File: src/rtl/qsched_pkg.sv
// qsched_pkg: shared descriptor type, state encoding and saturating add for the QTU packet scheduler.
package qsched_pkg;
  localparam int WORD_WIDTH = 16;
  typedef struct packed {
    logic [WORD_WIDTH-1:0] src_id;
    logic [WORD_WIDTH-1:0] src_hops;
    logic [WORD_WIDTH-1:0] q_value;
    logic [WORD_WIDTH-1:0] energy;
    logic [WORD_WIDTH-1:0] hops_from_ch;
    logic [WORD_WIDTH-1:0] chosen_ch;
    logic                  i_am_dest;
  } pkt_desc_t;
  typedef enum logic [2:0] {IDLE, ISSUE, WAIT, HB_ISSUE, HB_WAIT} qsched_state_t;
  function automatic logic [WORD_WIDTH-1:0] sat_add(input logic [WORD_WIDTH-1:0] a, input logic [WORD_WIDTH-1:0] b);
    logic [WORD_WIDTH:0] s;
    s = {1'b0, a} + {1'b0, b};
    return s[WORD_WIDTH] ? '1 : s[WORD_WIDTH-1:0];
  endfunction
endpackage

File: src/rtl/pkt_desc_fifo.sv
// pkt_desc_fifo: synchronous descriptor FIFO with push/pop/flush; push is refused when full.
module pkt_desc_fifo
  import qsched_pkg::*;
#(
  parameter int DEPTH = 4
) (
  input  logic                     clk,
  input  logic                     rst,
  input  logic                     push,
  input  logic                     pop,
  input  logic                     flush,
  input  pkt_desc_t                din,
  output pkt_desc_t                head,
  output logic                     full,
  output logic                     empty,
  output logic [$clog2(DEPTH):0]   count
);
  localparam int AW = $clog2(DEPTH);
  logic [AW-1:0] wr, rd;
  pkt_desc_t mem [DEPTH];
  logic do_push, do_pop;
  assign full = count == (AW+1)'(DEPTH);
  assign empty = count == '0;
  assign do_push = push && !full;
  assign do_pop = pop && !empty;
  assign head = mem[rd];
  always_ff @(posedge clk or posedge rst) begin
    if (rst) begin
      wr <= '0;
      rd <= '0;
      count <= '0;
    end else if (flush) begin
      wr <= '0;
      rd <= '0;
      count <= '0;
    end else begin
      if (do_push) wr <= wr + 1'b1;
      if (do_pop) rd <= rd + 1'b1;
      count <= count + (AW+1)'(do_push) - (AW+1)'(do_pop);
    end
  end
  always_ff @(posedge clk) begin
    if (do_push && !flush) mem[wr] <= din;
  end
endmodule

File: src/rtl/qtu_pkt_scheduler.sv
// qtu_pkt_scheduler: issues queued descriptors to QTU_FMB one at a time and inserts heartbeat resets between packets.
// Define QSCHED_STATS_EN to add saturating packet/drop/timeout counters.
module qtu_pkt_scheduler
  import qsched_pkg::*;
#(
  parameter int FIFO_DEPTH = 4,
  parameter int HB_SETTLE  = 40,
  parameter int TIMEOUT    = 64
) (
  input  logic                  clk,
  input  logic                  rst,
  input  logic                  pkt_valid,
  output logic                  pkt_ready,
  input  pkt_desc_t             pkt_desc,
  input  logic                  hb_req,
  output logic                  qtu_en,
  output logic                  qtu_hb_reset,
  output pkt_desc_t             qtu_desc,
  input  logic                  qtu_done,
  output logic                  busy,
  output logic                  timeout_pulse
`ifdef QSCHED_STATS_EN
  ,
  output logic [WORD_WIDTH-1:0] stat_pkts,
  output logic [WORD_WIDTH-1:0] stat_drops,
  output logic [WORD_WIDTH-1:0] stat_timeouts
`endif
);
  localparam int TMAX = TIMEOUT > HB_SETTLE ? TIMEOUT : HB_SETTLE;
  localparam int TW = $clog2(TMAX + 1);
  qsched_state_t state;
  logic hb_pend, full, empty, push, pop, flush, hb_state;
  logic [TW-1:0] timer;
  logic [$clog2(FIFO_DEPTH):0] count;
  pkt_desc_t head;
  assign hb_state = state == HB_ISSUE || state == HB_WAIT;
  // Ready is forced low during reset so every output reads 0 while rst is held.
  assign pkt_ready = !rst && !full && !hb_state;
  assign push = pkt_valid && pkt_ready;
  assign pop = state == IDLE && !hb_pend && !empty;
  assign flush = state == HB_ISSUE;
  assign busy = state != IDLE || count != '0;
  pkt_desc_fifo #(.DEPTH(FIFO_DEPTH)) u_fifo (
    .clk(clk), .rst(rst), .push(push), .pop(pop), .flush(flush), .din(pkt_desc),
    .head(head), .full(full), .empty(empty), .count(count)
  );
  always_ff @(posedge clk or posedge rst) begin
    if (rst) begin
      state <= IDLE;
      hb_pend <= 1'b0;
      timer <= '0;
      qtu_en <= 1'b0;
      qtu_hb_reset <= 1'b0;
      timeout_pulse <= 1'b0;
      qtu_desc <= '0;
    end else begin
      hb_pend <= hb_req || (hb_pend && state != HB_ISSUE);
      qtu_en <= 1'b0;
      qtu_hb_reset <= 1'b0;
      timeout_pulse <= 1'b0;
      timer <= timer + 1'b1;
      case (state)
        IDLE:
          if (hb_pend) begin
            state <= HB_ISSUE;
            qtu_hb_reset <= 1'b1;
          end else if (!empty) begin
            state <= ISSUE;
            qtu_en <= 1'b1;
            qtu_desc <= head;
          end
        ISSUE: begin
          state <= WAIT;
          timer <= '0;
        end
        WAIT:
          if (qtu_done) state <= IDLE;
          else if (timer == TW'(TIMEOUT - 1)) begin
            state <= IDLE;
            timeout_pulse <= 1'b1;
          end
        HB_ISSUE: begin
          state <= HB_WAIT;
          timer <= '0;
        end
        HB_WAIT: if (timer == TW'(HB_SETTLE - 1)) state <= IDLE;
        default: state <= IDLE;
      endcase
    end
  end
`ifdef QSCHED_STATS_EN
  logic [WORD_WIDTH-1:0] drop_inc;
  // A refused push and a heartbeat flush can land in the same cycle.
  assign drop_inc = WORD_WIDTH'(pkt_valid && !pkt_ready) + (flush ? WORD_WIDTH'(count) : '0);
  always_ff @(posedge clk or posedge rst) begin
    if (rst) begin
      stat_pkts <= '0;
      stat_drops <= '0;
      stat_timeouts <= '0;
    end else begin
      if (state == WAIT && qtu_done) stat_pkts <= sat_add(stat_pkts, WORD_WIDTH'(1));
      stat_drops <= sat_add(stat_drops, drop_inc);
      if (timeout_pulse) stat_timeouts <= sat_add(stat_timeouts, WORD_WIDTH'(1));
    end
  end
`endif
endmodule

File: config.mk
export PLATFORM = ihp-sg13g2
export DESIGN_NAME = qtu_pkt_scheduler
export DESIGN_NICKNAME = d
export VERILOG_FILES = /design/src/rtl/qsched_pkg.sv /design/src/rtl/pkt_desc_fifo.sv /design/src/rtl/qtu_pkt_scheduler.sv
export SDC_FILE = /design/constraint.sdc
export NUM_CORES = 1
export LEC_CHECK = 0
export BUFFER_PORTS_ARGS = -buffer_cell sg13g2_buf_2
export CORE_MARGIN = 24
export CORE_UTILIZATION = 60
export CTS_BUF_LIST = sg13g2_buf_8
export CTS_CLUSTER_DIAMETER = 50
export DETAILED_ROUTE_END_ITERATION = 6
export PLACE_DENSITY = 0.84
export SETUP_SLACK_MARGIN = 0.4
export SKIP_CTS_REPAIR_TIMING = 1
export SLEW_MARGIN = 20
export SYNTH_ARGS = -nofsm -noshare
export SYNTH_HDL_FRONTEND = slang
export SYNTH_HIERARCHICAL = 1
export SYNTH_SLANG_ARGS = --single-unit
File: constraint.sdc
create_clock -name clk -period 7.5 [get_ports clk]
set_input_delay 1.125 -clock clk [delete_from_list [all_inputs] [get_ports clk]]
set_output_delay 1.125 -clock clk [all_outputs]
set_load 0.02 [all_outputs]
# Yosys cells after proc, flatten, opt, wreduce, memory -nomap -nowiden
# Memories as Yosys holds them, arrays and structs flattened. A register that Yosys moved wholly into a read port is not among the register bits.
# Cells that the tools add are included.
[classes]
addsub = 5
n_eq_ne = 11
n_mux = 22
bitwise_logic = 2
reduce_logical = 27
[ops]
columns = ["operator", "count"]
rows = [
  ["3-bit 2-to-1 mux", 6],
  ["3-bit one-hot mux with 5 select lines", 1],
  ["7-bit by 6-bit equality test with 1-bit output, second input constant", 2],
  ["1-bit 2-to-1 mux", 10],
  ["1-bit logical AND", 9],
  ["2-bit 2-to-1 mux", 4],
  ["7-bit by 1-bit adder with 7-bit output, second input constant", 1],
  ["7-bit 2-to-1 mux", 1],
  ["3-bit by 2-bit equality test with 1-bit output, second input constant", 2],
  ["3-bit equality test, second input constant", 2],
  ["1-bit logical NOT", 6],
  ["3-bit logical NOT", 2],
  ["3-bit != test, second input constant", 2],
  ["3-bit AND reduction", 2],
  ["3-bit nonzero test", 2],
  ["2-bit by 1-bit adder with 2-bit output, second input constant", 2],
  ["2-bit nonzero test", 2],
  ["3-bit by 1-bit adder with 3-bit output", 1],
  ["3-bit by 1-bit equality test with 1-bit output, second input constant", 1],
  ["1-bit logical OR", 3],
  ["3-bit by 2-bit != test with 1-bit output, second input constant", 1],
  ["3-bit by 1-bit subtractor with 3-bit output", 1],
  ["2-bit by 1-bit != test with 1-bit output, second input constant", 1],
  ["1-bit NOT", 2],
  ["2-bit OR reduction", 1],
]
[totals]
register_bits = 21
ramBits = 388
input_bits = 102
out_inout_bits = 102
elab_cells = 77
memories = 1
[mem_list]
columns = ["name", "depth", "width", "read_ports", "rd_ports_with_merged_regs", "write_ports", "line_no", "text"]
rows = [
  ["u_fifo.mem", 4, 97, 1, 1, 1, "pkt_desc_fifo.sv:20", "pkt_desc_t mem [DEPTH];"],
]

# Longest topological paths before layout
# Gate-level depths: netlist of the first run.
[depth]
depth_word = 9
ltp_mapped = 14
depth_no_buf = 9

# Hierarchy
# The synthesis of the first run kept the hierarchy.
[modules_own_cells]
columns = ["mod", "n_inst", "cells_each", "area_per_inst_um2", "seq_area_each_um2"]
rows = [
  ["pkt_desc_fifo", 1, 997, 31855.3, 19350.6],
  ["qtu_pkt_scheduler", 1, 267, 7838.2, 5437.8],
]

# Worst setup path before layout of the first run
# OpenSTA, ideal clock, no wires.
[synth_timing]
path_type = "input to output"
start = "in rst"
end = "out pkt_ready"
arrival_ns = 1.441
t_required_ns = 6.375
setup_slack_ns = 4.934
path_stages = 2
n_path_buf = 0
path_cell_list = "or2_1 > a221oi_1"
[synth_via]
elab_chain_len = 3
[synth_rtl]
columns = ["element", "line_no", "text"]
rows = [
  ["start: declaration", "qtu_pkt_scheduler.sv:11", "input logic rst,"],
  ["1-bit logical NOT (no source line)", "-", ""],
  ["1-bit logical AND (2 in a row)", "qtu_pkt_scheduler.sv:38", "assign pkt_ready = !rst && !full && !hb_state;"],
  ["end: declaration", "qtu_pkt_scheduler.sv:13", "output logic pkt_ready,"],
]
# No other way between the ends.

# Worst setup path after layout of the first run
[layout_timing]
start = "in rst"
end = "mem u_fifo/mem[3][84] in the netlist's numbering"
[layout_via]
elab_chain_len = 8
[layout_rtl]
columns = ["element", "line_no", "text"]
rows = [
  ["1-bit logical NOT (no source line)", "-", ""],
  ["1-bit logical AND (2 in a row)", "qtu_pkt_scheduler.sv:38", ""],
  ["1-bit logical AND", "qtu_pkt_scheduler.sv:39", "assign push = pkt_valid && pkt_ready;"],
  ["net push", "qtu_pkt_scheduler.sv:32", "logic hb_pend, full, empty, push, pop, flush, hb_state;"],
  ["1-bit logical AND", "pkt_desc_fifo.sv:24", "assign do_push = push && !full;"],
  ["1-bit logical AND", "pkt_desc_fifo.sv:43", "if (do_push && !flush) mem[wr] <= din;"],
  ["1-bit 2-to-1 mux", "pkt_desc_fifo.sv:43", ""],
  ["1-bit 2-to-1 mux (implied by the code)", "pkt_desc_fifo.sv:43", ""],
  ["end: declaration", "pkt_desc_fifo.sv:20", ""],
]
# The timed path passes the listed nets, and every way through them passes these cells.

==> results of run 1 <==
[path summary, 6_finish.rpt]
kind	start	to	slack [ns]	depth (start not counted)
worst max-delay path	rst	u_fifo/mem[3][84]$_DFFE_PP_	4.33	12
worst min-delay path	qtu_desc[17]$_DFFE_PP0P_	qtu_desc[17]$_DFFE_PP0P_	0.31	1
worst max register to register	u_fifo/count[0]$_DFF_PP0_	u_fifo/mem[3][84]$_DFFE_PP_	4.81	13
worst min register to register	qtu_desc[17]$_DFFE_PP0P_	qtu_desc[17]$_DFFE_PP0P_	0.31	1
max in group asynchronous	rst	qtu_desc[83]$_DFFE_PP0P_	4.99	7
min in group asynchronous	rst	u_fifo/wr[0]$_DFFE_PP0P_	1.17	2
[state kept, by name, indices dropped and copies added, names as in the netlist, 2 cells and up]
name          flops
u_fifo/wr         2
u_fifo/rd         2
u_fifo/count      3
timer             7
qtu_desc         97
state             3
u_fifo/mem      388
[worst register-to-register path, stage delays in order, from the launching register on]
cell and delay [ns]:
dfrbpq_1 0.19, nand2b_2 0.11, nor2_1 0.06, or2_1 0.11, a221oi_1 0.11, and2_1 0.20
and2_1 0.12, o21ai_1 0.08, nor2_1 0.32, buf_1 0.30, buf_1 0.27, buf_1 0.26
buf_1 0.24, mux2_1 0.20
[cell type report]
| cell class | count | area share [%] |
|---|---|---|
| flip-flops and latches | 506 | 53.4 |
| multi-input cells | 664 | 28.7 |
| tie cells | 388 | 6.07 |
| repair buffers | 334 | 6.02 |
| clock buffers | 104 | 5.29 |
| clock inverters | 26 | 0.422 |
| inverters | 8 | 0.0938 |
[report_power, final]
group / internal [mW] / switching (mW)
sequential: 5.42 / 0.452
clock: 1.04 / 0.712
combinational: 1.28 / 0.766
[cells in the mapped netlist]
library cell,number
dfrbpq_1,506
mux2_1,485
mux4_1,97
buf_4,25
buf_8,25
buf_1,15
nor2_1,15
buf_2,12
o21ai_1,9
buf_16,8
inv_1,8
nor2b_1,8
a21oi_1,5
or3_1,5
nand2_1,4
nand2b_1,4
nor3_1,4
xor2_1,4
a221oi_1,3
or4_1,3
xnor2_1,3
a22oi_1,2
and2_1,2
nand3_1,2
nor4_1,2
or2_1,2
a21o_1,1
and4_1,1
nand2b_2,1
nand3b_1,1
nand4_1,1
tiehi,1
[routing by layer]
| layer | vias up | track usage (%) | wire length [um] |
|---|---|---|---|
| Metal5 | - | 0 | 0 |
| Metal4 | 0 | 0 | 483 |
| Metal3 | 83 | 14.2 | 27700 |
| Metal2 | 5445 | 22.5 | 36100 |
| Metal1 | 6303 | - | - |
[through the flow]
stage | instance area, um2 | setup slack (ns) | util, %
5_1_grt | 46400 | 4.16 | 71.4
3_5_place_dp | 43800 | 3.91 | 67.3
6_report | 46400 | 4.33 | 71.4
2_1_floorplan | 42500 | 4.26 | -
4_1_cts | 46400 | 4.31 | 71.4
3_3_place_gp | 43800 | 3.96 | 67.3
[cell families (layout without fill, tap and decap cells)]
logic type      count (synthesis)  after routing
flops                         506            506
simple gates                   55             55
other cells                     1            388
compound gates                 20             20
xor+xnor                        7              7
buf+inv                        93            472
mux                           582            582
==> flow_metrics.env, run 1 <==
export IMPL_grt_pass1_wl_um=98800
export IMPL_ant_nets=0
export IMPL_synth_area_mm2=0.0397
export IMPL_die_area_mm2=0.0932
export IMPL_cts_tree="done"
export IMPL_grt_pass1_vias=13400
export IMPL_cp_data_arrival_time_ns=3.40
export IMPL_crit_fanout=8
export IMPL_synthCells=1264
export IMPL_n_fill_cell=2547
export IMPL_fmax_mhz=315
export IMPL_grt_ovfl_total=0
export IMPL_crit_required_ns=7.73
export IMPL_crit_type="input port to register"
export IMPL_synth_compound_area_share_pct=0.516
export IMPL_power_density_mw_per_mm2=208
export IMPL_peakVddDrop_uv=3210
export IMPL_max_cap_violations=0
export IMPL_floorplan_rows=67
export IMPL_worst_slew_pin_slew_ns=0.430
export IMPL_cpMostUsedCell="buf_1"
export IMPL_core_mm2=0.0650
export IMPL_dp_cells=1900
export IMPL_finalSetupViolCount=0
export IMPL_drcViolationCount=0
export IMPL_dp_hpwl_um=49700
export IMPL_die_width_um=305
export IMPL_yosys_area_share_simple_pct=1.31
export IMPL_wl_um=64200
export IMPL_drv_fanout=1
export IMPL_yosys_register_bits=506
export IMPL_finalMaxSlewViolations=0
export IMPL_vias=11800
export IMPL_violations="fanout limit"
export IMPL_seqCellArea_mm2=0.0248
export IMPL_initial_core_util_pct=61.0
export IMPL_worst_clock_skew_ns=0.00739
export IMPL_synth_area_leader_cell="dfrbpq_1"
export IMPL_die_h_um=305
export IMPL_final_nets=2094
export IMPL_diodes=0
export IMPL_slew_headroom_pct=82.8
export IMPL_synth_area_top_cells="dfrbpq_1, mux2_1, mux4_1"
export IMPL_power_mw=9.67
export IMPL_p_leak_nw=1520
export IMPL_layout_drive_gt1_share_pct=16.2
export IMPL_routedWlPerCell_um=31.6
export IMPL_path_cells="buf_2, or2_1, a221oi_1, and2_1, and2_1, o21ai_1, nor2_1, buf_1, buf_1, buf_1, buf_1, mux2_1"
export IMPL_htreeDepth=4
export IMPL_grt_max_degree=17
export IMPL_final_cells=2030
export IMPL_critPathLaunchType="input port"
export IMPL_postSynthAreaPerCell_um2=31.4
export IMPL_viasPerCell=5.83
export IMPL_period_share_pct=42.3
export IMPL_track_usage_pct=8.95
export IMPL_critPathTopFamily="buffers and inverters"
export IMPL_clkTransAtPathRegs_ns=0.03
export IMPL_ios=204
export IMPL_grt_antenna_before_repair=0
export IMPL_clock_sinks=506
export IMPL_drt_iter0_markers=421
export IMPL_synthMuxAreaShare_pct=31.5
export IMPL_fin_hold_ws_ns=0.314
export IMPL_tap_cells=0
export IMPL_end_kind="register"
export IMPL_clk_latency_ns=0.35
export IMPL_period_minus_slack_ns=3.17
export IMPL_final_cell_mix="dfrbpq_1, mux2_1, tiehi"
export IMPL_critPathMaxStageDelay_ns=0.32
export IMPL_area_delta_synth_final_pct=16.9
export IMPL_clockBufferDepth=3
export IMPL_seq_area_frac_synth_pct=62.4
export IMPL_dr_pass1_iters=4
export IMPL_synth_top_cell_area_share_pct=62.4
export IMPL_synth_comb_area_leader="multiplexers"
export IMPL_hp_class="register to register"
export IMPL_synth_warnings=4
export IMPL_path_buf_inv=5
export IMPL_fin_tns_setup_ns=0
export IMPL_rsz0062_at_grt="no"
export IMPL_outcome="finished with violations"
export IMPL_crit_slowest_cell="nor2_1"
export IMPL_synth_cell_types=32
export IMPL_root_buffer="buf_8"
export IMPL_finalWeightedCongestion=0.521
export IMPL_port_buffers=203
export IMPL_cts_buffers=90
export IMPL_layout_commonest_cell="dfrbpq_1"
export IMPL_hold_viol=0
export IMPL_multi_input_comb_area_mm2=0.0133
export IMPL_synthXorXnorAreaFrac_pct=0.256
Note: power is estimated with default switching activity, not from simulation.
==> inputs of run 2 (changes only) <==
CORE_UTILIZATION = 54   (was 60)
PLACE_DENSITY = 0.8   (was 0.84)
clock period = 2.67 ns   (was 7.5 ns; I/O delays follow)
==> flow_metrics.env, run 2 (synthesis results as in run 1) <==
export IMPL_reg_top3="u_fifo/mem (388), qtu_desc (97), timer (7)"
export IMPL_area_delta_synth_final_pct=18.1
export IMPL_seqPwrFrac_pct=60.2
export IMPL_crit_fanout=8
export IMPL_largest_register="u_fifo/mem"
export IMPL_violations="fanout limit"
export IMPL_path_cells="nand2b_2, nor2_1, or2_1, a221oi_1, and2_1, and2_1, o21ai_1, nor3_1, buf_4, buf_1, mux2_1"
export IMPL_power_mw=27.4
export IMPL_period_share_pct=76.3
export IMPL_outcome="finished with violations"
export IMPL_initial_core_util_pct=54.6
export IMPL_worst_clock_skew_ns=0.00881
export IMPL_finalWeightedCongestion=0.520
export IMPL_drt_iter0_markers=419
export IMPL_clkPwrFrac_pct=18.6
export IMPL_hold_viol=0
export IMPL_peakVddDrop_uv=15200
export IMPL_viasPerCell=5.68
export IMPL_n_fill_cell=3203
export IMPL_path_buf_inv=2
export IMPL_grt_pass1_wl_um=100000
export IMPL_fmax_mhz=491
export IMPL_die_width_um=319
export IMPL_p_comb_share_pct=21.2
export IMPL_dp_hpwl_um=50600
export IMPL_htreeDepth=4
export IMPL_p_int_mw=21.9
export IMPL_clock_sinks=506
export IMPL_critPathMaxStageDelay_ns=0.25
export IMPL_fin_tns_setup_ns=0
export IMPL_vias=11700
export IMPL_clkTransAtPathRegs_ns=0.03
export IMPL_clk_latency_ns=0.34
export IMPL_port_buffers=203
export IMPL_period_minus_slack_ns=2.04
export IMPL_crit_required_ns=2.89
export IMPL_crit_type="register to register"
export IMPL_drv_fanout=1
export IMPL_routedWlPerCell_um=32.0
export IMPL_largest_reg_flops=388
export IMPL_dr_wl_metal3_um=28500
export IMPL_power_density_mw_per_mm2=584
export IMPL_finalMaxSlewViolations=0
export IMPL_ant_nets=0
export IMPL_finalSetupViolCount=0
export IMPL_cp_data_arrival_time_ns=2.26
export IMPL_hold_path_cell_count=2
export IMPL_r2r_cells=11
export IMPL_crit_slowest_cell="buf_1"
export IMPL_grt_antenna_before_repair=0
export IMPL_diodes=0
export IMPL_hp_class="input port to register"
export IMPL_drcViolationCount=0
export IMPL_p_leak_nw=1970
export IMPL_final_nets=2113
export IMPL_grt_pass1_vias=13300
export IMPL_cts_tree="done"
export IMPL_route_metal4_wl_um=660
export IMPL_slew_headroom_pct=82.4
export IMPL_wl_metal2_um=36400
export IMPL_switchingPower_mw=5.48
export IMPL_layout_commonest_cell="dfrbpq_1"
export IMPL_cts_buffers=94
export IMPL_rsz0062_at_grt="no"
export IMPL_critPathLaunchType="register"
export IMPL_core_mm2=0.0727
export IMPL_track_usage_pct=8.35
export IMPL_tap_cells=0
export IMPL_wl_um=65600
export IMPL_die_area_mm2=0.102
export IMPL_sw_frac_of_total_pct=20.0
export IMPL_critical_path_depth=11
export IMPL_final_cell_mix="dfrbpq_1, mux2_1, tiehi"
export IMPL_worst_slew_pin_slew_ns=0.441
export IMPL_die_h_um=319
export IMPL_root_buffer="buf_8"
export IMPL_critPathTopFamily="simple AND/OR/NAND/NOR gates"
export IMPL_end_kind="register"
export IMPL_dr_pass1_iters=4
export IMPL_cpMostUsedCell="and2_1"
export IMPL_layout_drive_gt1_share_pct=18.4
export IMPL_ios=204
export IMPL_max_cap_violations=0
export IMPL_floorplan_rows=71
export IMPL_grt_ovfl_total=0
export IMPL_grt_max_degree=17
export IMPL_clockBufferDepth=3
run 2: changes by cell type in the layout (fill, tap and decap cells not counted):
| cell | change |
|---|---|
| buf_1 | -27 |
| buf_2 | +26 |
| buf_4 | +11 |
| buf_8 | +9 |
| inv_4 | +4 |
| inv_2 | -3 |
| inv_1 | -1 |
| inv_8 | +1 |
| nor2_1 | -1 |
| nor2_2 | +1 |
run 2: path summary, 6_finish.rpt:
check	from	to	slack, ns
max	u_fifo/count[0]$_DFF_PP0_	u_fifo/mem[1][81]$_DFFE_PP_	0.63
min	hb_req	hb_pend$_DFF_PP0_	0.21
max reg2reg	u_fifo/count[0]$_DFF_PP0_	u_fifo/mem[1][81]$_DFFE_PP_	0.63
min reg2reg	qtu_desc[28]$_DFFE_PP0P_	qtu_desc[28]$_DFFE_PP0P_	0.31
max in group asynchronous	rst	qtu_desc[72]$_DFFE_PP0P_	1.71
min in group asynchronous	rst	u_fifo/count[1]$_DFF_PP0_	0.46
run 2: area by class of cell:
| cell class | instances | area, um2 | area share [%] |
|---|---|---|---|
| clock inverters | 27 | 229 | 0.488 |
| repair buffers | 349 | 3110 | 6.64 |
| tie cells | 388 | 2820 | 6.01 |
| flip-flops and latches | 506 | 24800 | 52.9 |
| clock buffers | 108 | 2550 | 5.44 |
| multi-input cells | 664 | 13300 | 28.4 |
| inverters | 8 | 45.4 | 0.0968 |
run 2: power groups by stage:
stage                     combinational, mW  sequential [mW]  clock, mW
after detailed placement               5.83             16.6          0
after global routing                   6.27             16.8       5.43
after global placement                 5.71             16.5          0
after CTS                              5.88             16.5       5.15
final                                  5.80             16.5       5.10
after floorplan                        4.29             16.5          0
run 2: per-stage QoR:
stage                     cells  worst slack [ns]  instance area [um2]  util (%)  hold WS (ns)
final                      2050             0.634                46900      64.5         0.215
after global routing       2050             0.452                46900      64.5         0.159
after CTS                  2050             0.474                46900      64.5         0.178
after detailed placement   1915             0.364                44100      60.7         0.309
after global placement     1915             0.425                44100      60.7         0.296
after floorplan            1651             0.849                42500         -         0.283
run 2: layer usage:
layer	global-route usage [%]	part of all wire, %	up-vias
Metal3	13.3	43	83
Metal1	-	-	6356
Metal2	20.7	56	5215
Metal4	0.137	1.0	0
Metal5	0	0	-
